**src/rtl/bcd_down_timer.sv**
```systemverilog
// bcd_down_timer: loadable multi-decade BCD down-counter with expiry pulse.
// Optional BCD_TIMER_AUTO_RELOAD_EN turns expiry into a periodic reload from the last loaded value.
module bcd_down_timer #(
    parameter int DIGITS = 4
) (
    input  logic                  clk,
    input  logic                  rst_n,
    input  logic                  ce,
    input  logic                  load,
    input  logic [4*DIGITS-1:0]   din,
    input  logic                  start,
    input  logic                  stop,
    output logic [4*DIGITS-1:0]   Q,
    output logic                  TC,
    output logic                  busy,
    output logic                  done
);
    localparam int W = 4 * DIGITS;

    typedef enum logic {IDLE, RUN} state_t;

    state_t         state, state_nx;
    logic [W-1:0]   q_nx, din_c, q_dec, rl;
    logic           done_nx, borrow, expire;

    always_comb begin
        for (int i = 0; i < DIGITS; i++)
            din_c[4*i +: 4] = (din[4*i +: 4] > 4'd9) ? 4'd9 : din[4*i +: 4];
    end

    // A digit decrements when every lower digit is zero; all digits settle on one edge.
    always_comb begin
        borrow = 1'b1;
        for (int i = 0; i < DIGITS; i++) begin
            q_dec[4*i +: 4] = borrow ? ((Q[4*i +: 4] == 4'd0) ? 4'd9 : Q[4*i +: 4] - 4'd1) : Q[4*i +: 4];
            borrow = borrow & (Q[4*i +: 4] == 4'd0);
        end
    end

`ifdef BCD_TIMER_AUTO_RELOAD_EN
    always_ff @(posedge clk or negedge rst_n) begin
        if (!rst_n)
            rl <= '0;
        else if (load)
            rl <= din_c;
    end
`else
    assign rl = '0;
`endif

    assign expire = (Q == W'(1));

    always_comb begin
        state_nx = state;
        q_nx     = Q;
        done_nx  = 1'b0;
        if (load) begin
            q_nx     = din_c;
            state_nx = IDLE;
        end else if (stop && state == RUN) begin
            state_nx = IDLE;
        end else if (start && state == IDLE) begin
            state_nx = (Q != '0) ? RUN : IDLE;
        end else if (state == RUN && ce) begin
            // With no reload value, expiry lands on zero and drops back to IDLE.
            q_nx     = expire ? rl : q_dec;
            state_nx = (expire && rl == '0) ? IDLE : RUN;
            done_nx  = expire;
        end
    end

    always_ff @(posedge clk or negedge rst_n) begin
        if (!rst_n) begin
            state <= IDLE;
            Q     <= '0;
            done  <= 1'b0;
        end else begin
            state <= state_nx;
            Q     <= q_nx;
            done  <= done_nx;
        end
    end

    assign busy = (state == RUN);
    assign TC   = (Q == '0);
endmodule
```
**config.mk**
```make
export PLATFORM = ihp-sg13g2
export DESIGN_NAME = bcd_down_timer
export DESIGN_NICKNAME = d
export VERILOG_FILES = /design/src/rtl/bcd_down_timer.sv
export SDC_FILE = /design/constraint.sdc
export NUM_CORES = 1
export LEC_CHECK = 0
export BUFFER_PORTS_ARGS = -buffer_cell sg13g2_buf_2
export CORE_MARGIN = 25
export CORE_UTILIZATION = 43
export CTS_CLUSTER_SIZE = 7
export DETAILED_ROUTE_END_ITERATION = 12
export GPL_TIMING_DRIVEN = 0
export PLACE_DENSITY_LB_ADDON = 0.1
export SYNTH_ARGS = -nofsm -noshare
export SYNTH_HDL_FRONTEND = slang
export SYNTH_SLANG_ARGS = --single-unit
```
**constraint.sdc**
```tcl
create_clock -name clk -period 3.45 [get_ports clk]
set_clock_uncertainty 0.15 [all_clocks]
set_input_delay 0.345 -clock clk [delete_from_list [all_inputs] [get_ports clk]]
set_output_delay 0.345 -clock clk [all_outputs]
set_load 0.005 [all_outputs]
```
==> load_flow_metrics.sql, run 1 <==
INSERT INTO impl_metrics (metric_group, metric, value, unit) VALUES
('route', 'dr_total_vias', '1105', ''),
('job', 'timing.max_cap.violations', '0', ''),
('critical_path', 'crit_arrival', '1.19', 'ns'),
('logic_synthesis', 'post_synth_num_cell_types', '24', ''),
('grt', 'grt_max_degree', '9', ''),
('route', 'routed-wl-metal4', '44', 'µm'),
('logic_synthesis', 'synth.yosys.seq_area_share', '41.33', '%'),
('grt', 'grt_pass1_vias', '1106', ''),
('clocking', 'cts.reportedPaths.clkPinSlew', '0.04', 'ns'),
('critical_path', 'worst_path_dominant_cell_family', 'simple AND/OR/NAND/NOR gates', ''),
('route', 'drc', '0', ''),
('place', 'dp.cells', '184', ''),
('final_layout', 'seq_area', '881.8', 'µm²'),
('grt', 'grt_first_pass_wirelength', '7.437', 'mm'),
('route', 'detailed_route_wire_length', '4.899', 'mm'),
('hold_path', 'class_of_the_tightest_hold_or_removal_check', 'input port to flip-flop', ''),
('critical_path', 'crit_path_top_delay_cell', 'or4_1', ''),
('timing', 'timing_worst_slew_pin_value', '0.2292', 'ns'),
('critical_path', 'worstPathCellList', 'or4_1 > nor3_2 > nor2b_1 > buf_2', ''),
('hold_path', 'min_from', 'din[6]', ''),
('route', 'drt_pre_antenna_iters', '4', ''),
('critical_path', 'timing.critical_path.required', '2.95', 'ns'),
('final_layout', 'finalNetCount', '213', ''),
('grt', 'gr-total-overflow', '0', ''),
('final_layout', 'post-route-cell-area', '2624', 'µm²'),
('logic_synthesis', 'yosys_register_bits', '18', ''),
('route', 'drt-metal2-wl', '2.925', 'mm'),
('critical_path', 'setup.worst_path.class', 'flip-flop to primary output', ''),
('critical_path', 'critical_path_buf_inv_count', '1', ''),
('final_layout', 'layout.filler_cells', '282', ''),
('pwr', 'static-leakage-power', '144.0', 'nW'),
('route', 'metal3_length', '1.929', 'mm'),
('logic_synthesis', 'syn-cell-area', '2134', 'µm²'),
('floorplan', 'floorplan.initialDensity', '45.06', '%'),
('critical_path', 'end_kind', 'primary output', ''),
('route', 'detail-route-antenna-nets', '0', ''),
('floorplan', 'die_footprint', '14510', 'µm²'),
('floorplan', 'top_level_ports', '41', ''),
('floorplan', 'width_of_the_chip', '120.4', 'µm'),
('logic_synthesis', 'syn-mean-instance-area', '15.46', 'µm²'),
('grt', 'grt_antenna_before_repair', '0', ''),
('timing', 'period_share', '48.93', '%'),
('clocking', 'post_cts_setup_repair_bufs', '0', ''),
('floorplan', 'rows', '18', ''),
('timing', 'timing.final.crit_period', '1.688', 'ns'),
('floorplan', 'core_area', '4736', 'µm²'),
('place', 'replace_congestion', '0.5038', ''),
('pwr', 'cellPowerDensity', '188.9', 'nW/µm²'),
('route', 'drt_iter0_markers', '51', ''),
('timing', 'timing.final.hold_violations', '0', ''),
('final_layout', 'antennaDiodeCount', '0', ''),
('clocking', 'tritoncts_clock_tree', 'done', ''),
('logic_synthesis', 'synthesis.instances', '138', ''),
('route', 'vias_per_cell', '5.785', ''),
('timing', 'relSlewSlack', '90.86', '%'),
('critical_path', 'worst_setup_path_startpoint', 'Q[6]', ''),
('timing', 'maximum_clock_frequency', '592.4', 'MHz'),
('clocking', 'tritoncts.num_buffers', '5', ''),
('clocking', 'cts_sinks', '18', ''),
('final_layout', 'final-instance-count-excl-fill', '191', ''),
('floorplan', 'tapcell.inserted', '0', ''),
('run_status', 'outcome', 'finished, final reports clean', ''),
('place', 'placed_cell_area', '2540', 'µm²'),
('clocking', 'cts_hold_repair.buffers', '0', ''),
('clocking', 'clock_tree.root_cell', 'buf_4', ''),
('grt', 'grt_total_usage', '4.837', '%'),
('clocking', 'post_cts.resized_instances', '0', ''),
('logic_synthesis', 'postSynthNetCount', '160', ''),
('critical_path', 'setup.worst_path.start_class', 'flip-flop', ''),
('critical_path', 'timing.critical_path.slowest_cell_delay', '0.29', 'ns'),
('critical_path', 'r2r-start', 'Q[6]', '');
-- through the flow --
step            power, W  worst slack [ns]
4_1_cts        0.0004994             1.758
2_1_floorplan  0.0003574             2.127
5_1_grt        0.0005179             1.686
6_report       0.0004955             1.762
3_5_place_dp   0.0003963             1.932
3_3_place_gp   0.0003925             1.934
-- routing by layer --
metal	vias up	GRT usage, %	share of wire, %
Metal4	0	0	0.90
Metal3	14	6.737	39
Metal1	615	-	-
Metal2	476	13.44	60
Metal5	-	0	0
-- registers in the layout (all words and copies together), names as in the netlist --
signal  cells
Q          16
done        1
busy        1
-- cells in the mapped netlist --
| library cell | number | area (µm²) |
|---|---|---|
| nor2_2 | 1 | 10.89 |
| a22oi_1 | 3 | 32.55 |
| nand3b_1 | 6 | 76.20 |
| nand4_1 | 3 | 32.66 |
| nor4_1 | 3 | 32.66 |
| or2_1 | 1 | 9.072 |
| nand2b_1 | 8 | 72.58 |
| dfrbpq_1 | 18 | 881.8 |
| mux2_1 | 14 | 254.0 |
| nand2_1 | 2 | 14.52 |
| nor2b_1 | 11 | 99.79 |
| buf_1 | 4 | 29.03 |
| xor2_1 | 1 | 14.52 |
| inv_1 | 7 | 38.10 |
| or4_1 | 3 | 43.55 |
| nand3_1 | 5 | 45.36 |
| o21ai_1 | 18 | 163.3 |
| nor3_1 | 7 | 63.50 |
| nor3_2 | 1 | 16.33 |
| xnor2_1 | 3 | 43.55 |
| a21oi_1 | 8 | 72.58 |
| or3_1 | 1 | 12.70 |
| and2_1 | 1 | 9.072 |
| nor2_1 | 9 | 65.32 |
-- final cells by class --
class | instances | share of cell area, %
buffer | 4 | 1.107
clock buffer | 5 | 2.766
sequential | 18 | 33.61
timing repair buffer | 46 | 15.49
inverter | 7 | 1.452
multi-input combinational | 109 | 45.16
clock inverter | 2 | 0.4149
-- where the power goes --
part | internal, W | switching, W
Sequential | 0.000299 | 0.0000145
Combinational | 0.0000417 | 0.0000370
Clock | 0.0000549 | 0.0000478
-- worst paths after layout --
check / to / slack [ns] / cells past startpoint
min in group asynchronous: Q[15] / 0.32 / 2
hold reg to reg: busy / 0.19 / 2
max in group asynchronous: Q[13] / 2.53 / 3
setup / recovery: TC / 1.76 / 4
hold / removal: Q[6] / 0.19 / 3
setup reg to reg: Q[12] / 2.09 / 5
-- kinds of logic (layout without fill, tap and decap cells) --
group           after synthesis  count (layout)  share of synthesized area, %
compound gates               29              29                         12.58
xor+xnor                      4               4                         2.721
buf+inv                      11              64                         3.146
flops                        18              18                         41.33
mux                          14              14                         11.91
simple gates                 62              62                         28.32
-- cell usage in the layout (no fill, tap or decap) --
cell type / count
nand3b_1: 6
or2_1: 1
nand3_1: 5
inv_1: 9
nor3_2: 1
nor2_1: 9
buf_4: 5
a21oi_1: 8
nand4_1: 3
xor2_1: 1
nor4_1: 3
dfrbpq_1: 18
a22oi_1: 3
buf_1: 10
or3_1: 1
nand2_1: 2
nor2b_1: 11
mux2_1: 14
xnor2_1: 3
nand2b_1: 8
nor3_1: 7
nor2_2: 1
o21ai_1: 18
and2_1: 1
buf_2: 40
or4_1: 3
-- worst min-delay path: stages --
cell and delay [ns]:
buf_2 0.06, nand3b_1 0.04, o21ai_1 0.04
Power figures use the tool's default switching activity.
==> run 2: changes to the inputs <==
==> constraint.sdc (replaced) <==
create_clock -name clk -period 1.62 [get_ports clk]
set_clock_uncertainty 0.15 [all_clocks]
set_input_delay 0.162 -clock clk [delete_from_list [all_inputs] [get_ports clk]]
set_output_delay 0.162 -clock clk [all_outputs]
set_load 0.005 [all_outputs]
==> run 2 against run 1 <==
Via count up 0.27%. Die area unchanged. Sequential power up 110%. Design area up 1.2%. Register-to-register slack worse by 1.8 ns. Power up 110%.
==> load_flow_metrics.sql, run 2 (synthesis results as in run 1) <==
INSERT INTO impl_metrics (metric_group, metric, value, unit) VALUES
('timing', 'fanout_violations', '0', ''),
('grt', 'grt_total_usage', '4.873', '%'),
('final_layout', 'drive_gt1_share', '24.35', '%'),
('place', 'buffers_on_ports', '40', ''),
('critical_path', 'end_kind', 'primary output', ''),
('grt', 'gr-total-overflow', '0', ''),
('floorplan', 'tapcell.inserted', '0', ''),
('final_layout', 'area_growth_from_synthesis_to_layout', '24.49', '%'),
('clocking', 'tritoncts.num_buffers', '5', ''),
('final_layout', 'seq_area', '881.8', 'µm²'),
('final_layout', 'final_cell_mix', 'buf_2 (40), dfrbpq_1 (18), o21ai_1 (18)', ''),
('route', 'drt_pre_antenna_iters', '4', ''),
('route', 'vias_per_cell', '5.741', ''),
('critical_path', 'crit_fanout', '7', ''),
('final_layout', 'antennaDiodeCount', '0', ''),
('critical_path', 'critical_path_buf_inv_count', '1', ''),
('place', 'replace_congestion', '0.5038', ''),
('floorplan', 'width_of_the_chip', '120.4', 'µm'),
('pwr', 'static-leakage-power', '143.2', 'nW'),
('grt', 'grt_max_degree', '9', ''),
('timing', 'maximum_clock_frequency', '663.7', 'MHz'),
('clocking', 'tritoncts_clock_tree', 'done', ''),
('timing', 'timing_worst_slew_pin_value', '0.2292', 'ns'),
('timing', 'timing.final.hold_violations', '0', ''),
('final_layout', 'largest_reg_by_ff_count', 'Q', ''),
('final_layout', 'layout.filler_cells', '278', ''),
('pwr', 'cellPowerDensity', '398.3', 'nW/µm²'),
('clocking', 'cts_sinks', '18', ''),
('timing', 'timing.final.crit_period', '1.507', 'ns'),
('job', 'timing.max_cap.violations', '0', ''),
('critical_path', 'crit_path_top_delay_cell', 'or4_1', ''),
('critical_path', 'timing.critical_path.required', '1.31', 'ns'),
('route', 'drc', '0', ''),
('critical_path', 'timing.critical_path.slowest_cell_delay', '0.29', 'ns'),
('clocking', 'htree_num_levels', '2', ''),
('timing', 'relSlewSlack', '90.86', '%'),
('clocking', 'cts-root-to-sink-buffers', '2', ''),
('clocking', 'post_cts_setup_repair_bufs', '0', ''),
('floorplan', 'rows', '18', ''),
('timing', 'timing.hold.ws', '0.002267', 'ns'),
('floorplan', 'core_area', '4736', 'µm²'),
('hold_path', 'class_of_the_tightest_hold_or_removal_check', 'input port to flip-flop', ''),
('clocking', 'post_cts.resized_instances', '0', ''),
('critical_path', 'setup.worst_path.start_class', 'flip-flop', ''),
('timing', 'rsz0062_at_grt', 'false', ''),
('clocking', 'clock_tree.root_cell', 'buf_4', ''),
('route', 'drt_iter0_markers', '57', ''),
('timing', 'period_share', '93.01', '%'),
('floorplan', 'top_level_ports', '41', ''),
('final_layout', 'layout_commonest_cell', 'buf_2', ''),
('critical_path', 'setup.worst_path.class', 'flip-flop to primary output', ''),
('route', 'wl_per_cell', '25.57', 'µm'),
('final_layout', 'largest_register_ffs', '16', ''),
('timing', 'setup_tns', '0', 'ns'),
('grt', 'grt_antenna_before_repair', '0', ''),
('floorplan', 'floorplan.initialDensity', '45.06', '%'),
('floorplan', 'die_h', '120.4', 'µm'),
('floorplan', 'die_footprint', '14510', 'µm²'),
('critical_path', 'worstPathCellList', 'or4_1 > nor3_2 > nor2b_1 > buf_2', ''),
('route', 'detailed_route_wire_length', '4.935', 'mm'),
('route', 'dr_total_vias', '1108', ''),
('place', 'dp.final_hpwl', '3.924', 'mm'),
('final_layout', 'finalNetCount', '215', ''),
('clocking', 'cts_hold_repair.buffers', '2', ''),
('pwr', 'irDropWorstVdd', '3893', 'µV'),
('critical_path', 'worst_path_dominant_cell_family', 'simple AND/OR/NAND/NOR gates', ''),
('timing', 'maxSlewViolCount', '0', ''),
('clocking', 'cts.reportedPaths.clkPinSlew', '0.04', 'ns'),
('critical_path', 'crit_arrival', '1.19', 'ns'),
('clocking', 'clock_latency', '0.18', 'ns'),
('timing', 'setup_violations', '0', ''),
('final_layout', 'multiInputGateArea', '1185', 'µm²'),
('route', 'detail-route-antenna-nets', '0', ''),
('run_status', 'outcome', 'finished, final reports clean', ''),
('grt', 'grt_pass1_vias', '1110', ''),
('grt', 'grt_first_pass_wirelength', '7.502', 'mm');
## run 2: worst reg2reg max path, delay by kind of cell (launching register included)
family	cells	stage delay, ns
simple gates	2	0.52
flops	1	0.22
compound gates	1	0.11
mux	2	0.24
## run 2: power breakdown
part | switching [W] | internal, W
Combinational | 0.0000790 | 0.0000915
Clock | 0.000102 | 0.000117
Sequential | 0.0000309 | 0.000638
Total | 0.000212 | 0.000846
## run 2: path summary, 6_finish.rpt
path,start,to,slack [ns],cells past startpoint
max,Q[6],TC,0.11,4
min,din[6],Q[6],0.002,3
max reg2reg,Q[6],Q[8],0.26,5
min reg2reg,busy,busy,0.19,2
max in group asynchronous,rst_n,Q[13],0.88,3
min in group asynchronous,rst_n,Q[15],0.14,2
## run 2: layer usage
layer	wire length [µm]	part of all wire, %	track usage, %
Metal5	0	0	0
Metal4	75	1.5	0
Metal3	1935	39	6.762
Metal2	2924	59	13.57
## run 2: layout make-up
class / instances / share of cell area, %
Buffer: 4 / 1.093
Clock buffer: 5 / 2.732
Clock inverter: 2 / 0.4098
Inverter: 7 / 1.434
Multi-Input combinational cell: 109 / 44.60
Sequential cell: 18 / 33.20
Timing Repair Buffer: 48 / 16.53
## run 2: metrics by stage
| step | total power [W] | instance area (µm²) | instances | setup slack (ns) | utilization (%) |
|---|---|---|---|---|---|
| 4_1_cts | 0.001066 | 2656 | 193 | 0.1108 | 56.09 |
| 6_report | 0.001058 | 2656 | 193 | 0.1133 | 56.09 |
| 5_1_grt | 0.001106 | 2656 | 193 | 0.03931 | 56.09 |
| 3_3_place_gp | 0.0008357 | 2497 | 178 | 0.2873 | 52.72 |
| 2_1_floorplan | 0.0007612 | 2134 | 138 | 0.3712 | - |
| 3_5_place_dp | 0.0008439 | 2540 | 184 | 0.2745 | 53.64 |
